===== src/rtl/song_pkg.sv =====
`default_nettype none
// ============================================================================
//  Module   : song_pkg
//  Brief    : Shared widths, rest code and sequencer state encoding for the
//             song reader slice.
//  Revision : 1.0 - initial release
// ============================================================================
package song_pkg;

    localparam int SONG_W = 2;
    localparam int IDX_W  = 5;
    localparam int NOTE_W = 6;
    localparam int DUR_W  = 6;

    localparam logic [NOTE_W-1:0] REST_NOTE = '0;

    typedef enum logic [2:0] {
        ST_FETCH   = 3'd0,
        ST_LOAD    = 3'd1,
        ST_PLAY    = 3'd2,
        ST_ADVANCE = 3'd3,
        ST_DONE    = 3'd4,
        ST_STOP    = 3'd5
    } state_t;

endpackage : song_pkg
`default_nettype wire


===== src/rtl/song_reader_note_timer.sv =====
`default_nettype none
// ============================================================================
//  Module   : note_timer
//  Brief    : Beat down-counter for the current note; expire marks the beat
//             on which the note's last beat elapses.
//  Revision : 1.0 - initial release
// ============================================================================
module note_timer #(
    parameter int DUR_W = 6
) (
    input  logic             clk,
    input  logic             reset,
    input  logic             clear,
    input  logic             load,
    input  logic [DUR_W-1:0] dur,
    input  logic             en,
    input  logic             beat,
    output logic             expire
);

    localparam logic [DUR_W-1:0] c_one = {{(DUR_W-1){1'b0}}, 1'b1};

    logic [DUR_W-1:0] r_cnt;
    logic             w_tick;

    assign w_tick = en && beat;
    assign expire = w_tick && (r_cnt == c_one);

    always_ff @(posedge clk) begin
        if (reset || clear) begin
            r_cnt <= '0;
        end else if (load) begin
            r_cnt <= dur;
        end else if (w_tick && (r_cnt != '0)) begin
            r_cnt <= r_cnt - c_one;
        end
    end

endmodule : note_timer
`default_nettype wire


===== src/rtl/song_reader.sv =====
`default_nettype none
// ============================================================================
//  Module   : song_reader
//  Brief    : Walks the 32 slots of the selected song in song ROM, issues each
//             note to the player and holds it for its duration in beats.
//             SONG_READER_AUTOLOOP_EN: defined -> song repeats after the last
//             slot; undefined -> reader parks in STOP until reset/song change.
//  Revision : 1.0 - initial release
// ============================================================================
module song_reader
    import song_pkg::*;
#(
    parameter int SONG_W = song_pkg::SONG_W,
    parameter int IDX_W  = song_pkg::IDX_W,
    parameter int NOTE_W = song_pkg::NOTE_W,
    parameter int DUR_W  = song_pkg::DUR_W
) (
    input  logic                    clk,
    input  logic                    reset,
    input  logic                    play,
    input  logic [SONG_W-1:0]       song,
    input  logic                    beat,
    output logic [SONG_W+IDX_W-1:0] rom_addr,
    input  logic [NOTE_W+DUR_W-1:0] rom_dout,
    output logic                    new_note,
    output logic [NOTE_W-1:0]       note,
    output logic [DUR_W-1:0]        duration,
    output logic                    playing,
    output logic                    song_done
);

    localparam logic [IDX_W-1:0] c_last_idx = '1;
    localparam logic [IDX_W-1:0] c_idx_one  = {{(IDX_W-1){1'b0}}, 1'b1};

    state_t              r_state;
    logic [IDX_W-1:0]    r_idx;
    logic [SONG_W-1:0]   r_song_q;
    logic                r_new_note;
    logic [NOTE_W-1:0]   r_note;
    logic [DUR_W-1:0]    r_duration;
    logic                r_song_done;

    logic [NOTE_W-1:0]   w_rom_note;
    logic [DUR_W-1:0]    w_rom_dur;
    logic                w_song_change;
    logic                w_load;
    logic                w_expire;

    assign w_rom_note    = rom_dout[NOTE_W+DUR_W-1:DUR_W];
    assign w_rom_dur     = rom_dout[DUR_W-1:0];
    assign w_song_change = (song != r_song_q);
    // Zero-duration slots are skipped without touching the timer.
    assign w_load        = (r_state == ST_LOAD) && (w_rom_dur != '0) && !w_song_change;

    note_timer #(
        .DUR_W (DUR_W)
    ) u_note_timer (
        .clk    (clk),
        .reset  (reset),
        .clear  (w_song_change),
        .load   (w_load),
        .dur    (w_rom_dur),
        .en     ((r_state == ST_PLAY) && play),
        .beat   (beat),
        .expire (w_expire)
    );

    always_ff @(posedge clk) begin
        if (reset) begin
            r_state     <= ST_FETCH;
            r_idx       <= '0;
            r_song_q    <= song;
            r_new_note  <= 1'b0;
            r_note      <= '0;
            r_duration  <= '0;
            r_song_done <= 1'b0;
        end else begin
            r_new_note  <= 1'b0;
            r_song_done <= 1'b0;
            if (w_song_change) begin
                r_state  <= ST_FETCH;
                r_idx    <= '0;
                r_song_q <= song;
            end else begin
                case (r_state)
                    ST_FETCH: begin
                        if (play) r_state <= ST_LOAD;
                    end
                    ST_LOAD: begin
                        if (w_rom_dur == '0) begin
                            r_state <= ST_ADVANCE;
                        end else begin
                            r_note     <= w_rom_note;
                            r_duration <= w_rom_dur;
                            r_new_note <= 1'b1;
                            r_state    <= ST_PLAY;
                        end
                    end
                    ST_PLAY: begin
                        if (w_expire) r_state <= ST_ADVANCE;
                    end
                    ST_ADVANCE: begin
                        if (r_idx == c_last_idx) begin
                            r_idx       <= '0;
                            r_song_done <= 1'b1;
                            r_state     <= ST_DONE;
                        end else begin
                            r_idx   <= r_idx + c_idx_one;
                            r_state <= ST_FETCH;
                        end
                    end
                    ST_DONE: begin
`ifdef SONG_READER_AUTOLOOP_EN
                        r_state <= ST_FETCH;
`else
                        r_state <= ST_STOP;
`endif
                    end
                    ST_STOP: begin
                        r_state <= ST_STOP;
                    end
                    default: begin
                        r_state <= ST_FETCH;
                    end
                endcase
            end
        end
    end

    assign rom_addr  = {r_song_q, r_idx};
    assign new_note  = r_new_note;
    assign note      = r_note;
    assign duration  = r_duration;
    assign song_done = r_song_done;
    assign playing   = (r_state == ST_PLAY) && play;

endmodule : song_reader
`default_nettype wire

===== config.mk =====
export PLATFORM = asap7
export DESIGN_NAME = song_reader
export DESIGN_NICKNAME = d
export VERILOG_FILES = /design/src/rtl/song_pkg.sv /design/src/rtl/song_reader_note_timer.sv /design/src/rtl/song_reader.sv
export SDC_FILE = /design/constraint.sdc
export NUM_CORES = 1
export LEC_CHECK = 0
export BUFFER_PORTS_ARGS = -buffer_cell BUFx2_ASAP7_75t_R
export CORE_MARGIN = 1.5
export CORE_UTILIZATION = 39
export CORNER = BC
export DETAILED_ROUTE_END_ITERATION = 10
export HOLD_SLACK_MARGIN = 8.0
export PLACE_DENSITY_LB_ADDON = 0.3
export SLEW_MARGIN = 30
export SYNTH_ARGS = -nofsm -noshare
export SYNTH_HDL_FRONTEND = slang
export SYNTH_SLANG_ARGS = --single-unit

===== constraint.sdc =====
# times in ps, capacitances in fF
create_clock -name clk -period 180 [get_ports clk]
set_input_delay 36 -clock clk [delete_from_list [all_inputs] [get_ports clk]]
set_output_delay 36 -clock clk [all_outputs]
set_load 0.5 [all_outputs]

==> impl_metrics.yaml <==
min_path:
  whs_path_depth: 2
  hp-start: "song[1]"
  worstHoldPathType: "in2reg"
  whs_endpoint: "r_song_q[1]$_DFFE_PP_"
grt:
  grt_pass1_wl_um: 702
  grt-ovfl-total: 0
  grt_pass1_vias: 1546
  grt_max_degree: 16
  grt.total_usage: 0.0505
placement:
  place_ws_ps: -6.57
  place_area_um2: 26.1
  place_congestion: 0.504
  place_hpwl_um: 337
  io_buffer_count: 39
final_layout:
  fin_area_um2: 28.0
  diodes: 0
  syn_to_final_growth_pct: 33.0
  nets: 242
  drive_above_1_share: 0.502
  utilization: 0.547
floorplan:
  die_area_um2: 107
  core_um2: 51.2
  num_rows: 26
  die_w_um: 10.3
  initial_utilization: 0.411
  pin_count: 40
  dieHeight_um: 10.3
run:
  cap_violations: 0
setup_path:
  reg2reg_to: "r_state[2]$_SDFFE_PP0P_"
  r2r-start: "r_state[1]$_SDFFE_PP0P_"
  crit_top_cell: "BUFx3"
  r2r_setup_slack_ps: 5
  crit_slowest_cell: "DFFHQNx1"
  rr_worst_depth: 5
  crit_path_max_fanout: 5
  path_cells: "BUFx3 -> AND4x2 -> BUFx3"
  cp_slowest_stage_delay_ps: 44
  crit_type: "reg2out"
  critPathBufInv: 2
  crit_required_ps: 144
  critical-path-top-delay-family: "flip-flops"
  crit_path_end_kind: "output pin"
  worstPathArrival_ps: 140
  cp-start-kind: "flip-flop"
cts:
  clock_sinks: 30
  h-tree-depth: 2
  cts_tree: "done"
  cts.clk_slew.worst_paths_ps: 21
  cts-root-buf: "BUFx2"
  clk_latency_ps: 38
  numCtsBuffers: 5
  clock_path_buffers: 2
drt:
  drt-initial-drc-count: 27
  wl_m3_um: 199
  dr.pass1.iters: 4
  routed_wl_um: 436
  wl_m4_um: 24
  post_drt_wl_per_cell_um: 1.57
  drt-m2-wl_um: 178
  ant_nets: 0
  vias_per_cell: 5.97
  drc: 0
  vias: 1654
synth:
  ys_ff_latch: 30
  avgSynthCellArea_um2: 0.129
  syn_inst: 163
  synth_seq_area_share: 0.416
  synth_top_area_cell: "DFFHQNx1"
  ys_async_sr_fraction: 0
  ys_types: 31
  syn_area_um2: 21.1
  synth_nets: 181
  synth.area.top_cells: "DFFHQNx1, OA211x2, AO21x1"
  ys_warn_count: 1
  synth-main-ff-cell: "DFFHQNx1"
  ys_top_cells_by_count: "DFFHQNx1, INVx1, AO21x1"
  yosys.area.top_type_share: 0.416
  synthMostInstantiatedCell: "DFFHQNx1"
sta:
  final-max-slew-violation-count: 0
  rsz0062_at_grt: "true"
  period_minus_slack_ps: 176
  fmax_ghz: 5.67
  fin_tns_setup_ps: 0
  relSlewSlack: 0.881
  setup_ws_ps: 3.70
  setup_viol: 0
  tightestPinTransition_ps: 38.2
  timing.final.crit_share: 0.979
  hold_violations: 0
  whs_ps: 11.4
  fin_skew_ps: 3.57
pwr:
  cellLeakagePower_uw: 0.0204
  irDropWorstVdd_uv: 4250
  powerDensity_nw_per_um2: 19900
status:
  status: "finished, final reports clean"
==> power by group <==
part	switching (µW)	leakage, µW	internal [µW]	total [µW]
Combinational	19.8	0.0144	25.7	45.5
Sequential	1.87	0.00496	254	256
Clock	94.3	0.000989	161	256
==> how the worst max path moves through the flow <==
stage | slack [ps] | cells after the start | endpoint | from
2_1_floorplan | 4 | 6 | u_note_timer.r_cnt[1]$_SDFFE_PP0P_ | rom_dout[4]
3_3_place_gp | -5 | 6 | u_note_timer.r_cnt[1]$_SDFFE_PP0P_ | rom_dout[4]
3_5_place_dp | -7 | 6 | u_note_timer.r_cnt[1]$_SDFFE_PP0P_ | rom_dout[4]
4_1_cts | 0.9 | 3 | playing | r_state[0]$_SDFFE_PP0P_
5_1_grt | -2 | 3 | playing | r_state[0]$_SDFFE_PP0P_
6_report | 4 | 3 | playing | r_state[0]$_SDFFE_PP0P_
==> timing repair <==
action                                 in CTS  in global routing
resized for setup                           1                  2
endpoints found under the hold margin       2                  0
setup buffers                               3                  3
hold buffers                                2                  0
setup endpoints to repair                   1                  2
pin swaps                                   0                  1
==> per-layer routing <==
| metal | up-vias | global-route usage | part of all wire |
|---|---|---|---|
| M3 | 88 | 0.0898 | 0.46 |
| M6 | 0 | 0 | 0 |
| M1 | 668 | - | - |
| M4 | 34 | 0.0211 | 0.055 |
| M5 | 0 | 0.0290 | 0.078 |
| M2 | 864 | 0.109 | 0.41 |
| M7 | - | 0 | 0 |
==> state kept, by name (all words and copies together), names as in the netlist <==
register            count
r_idx                   5
note                    6
u_note_timer.r_cnt      6
r_state                 3
duration                6
r_song_q                2
new_note                1
song_done               1
==> kinds of logic after synthesis <==
| group | share of synthesized area |
|---|---|
| xor gates and xnor gates | 0.0325 |
| AOI/OAI and AO/OA | 0.228 |
| and+or+nand+nor | 0.215 |
| buffers and inverters | 0.109 |
| DFF | 0.416 |
==> metrics by stage <==
stage | power [µW] | instances
6_report | 557 | 277
3_3_place_gp | 309 | 261
3_5_place_dp | 309 | 261
4_1_cts | 559 | 274
2_1_floorplan | 291 | 163
5_1_grt | 569 | 277
==> layout by cell type, fill, tap and decap left out <==
master	n
AND2x2	7
AND3x1	9
AND4x1	3
AND4x2	1
AND5x2	2
AO21x1	14
AO222x2	1
AO32x1	5
AOI21x1	3
BUFx12	1
BUFx2	45
BUFx24	1
BUFx3	24
BUFx4f	1
BUFx6f	2
DFFHQNx1	29
DFFHQNx2	1
INVx1	27
INVx2	1
NAND2x1	9
NAND2x2	1
NAND3x1	1
NOR2x1	4
OA211x2	13
OA21x2	7
OAI21x1	2
OR2x2	2
OR3x1	1
OR3x2	2
OR4x1	1
OR5x1	1
XNOR2x1	1
XOR2x1	2
XOR2x2	1
==> final cells by class <==
class	instances	area [µm²]
clock buffers	8	1.15
well taps	52	1.52
repair buffers	66	5.31
flip-flops and latches	30	8.76
fillers	285	23.2
inverters	28	1.24
multi-input cells	93	10.0
(Power assumes the default switching activity.)
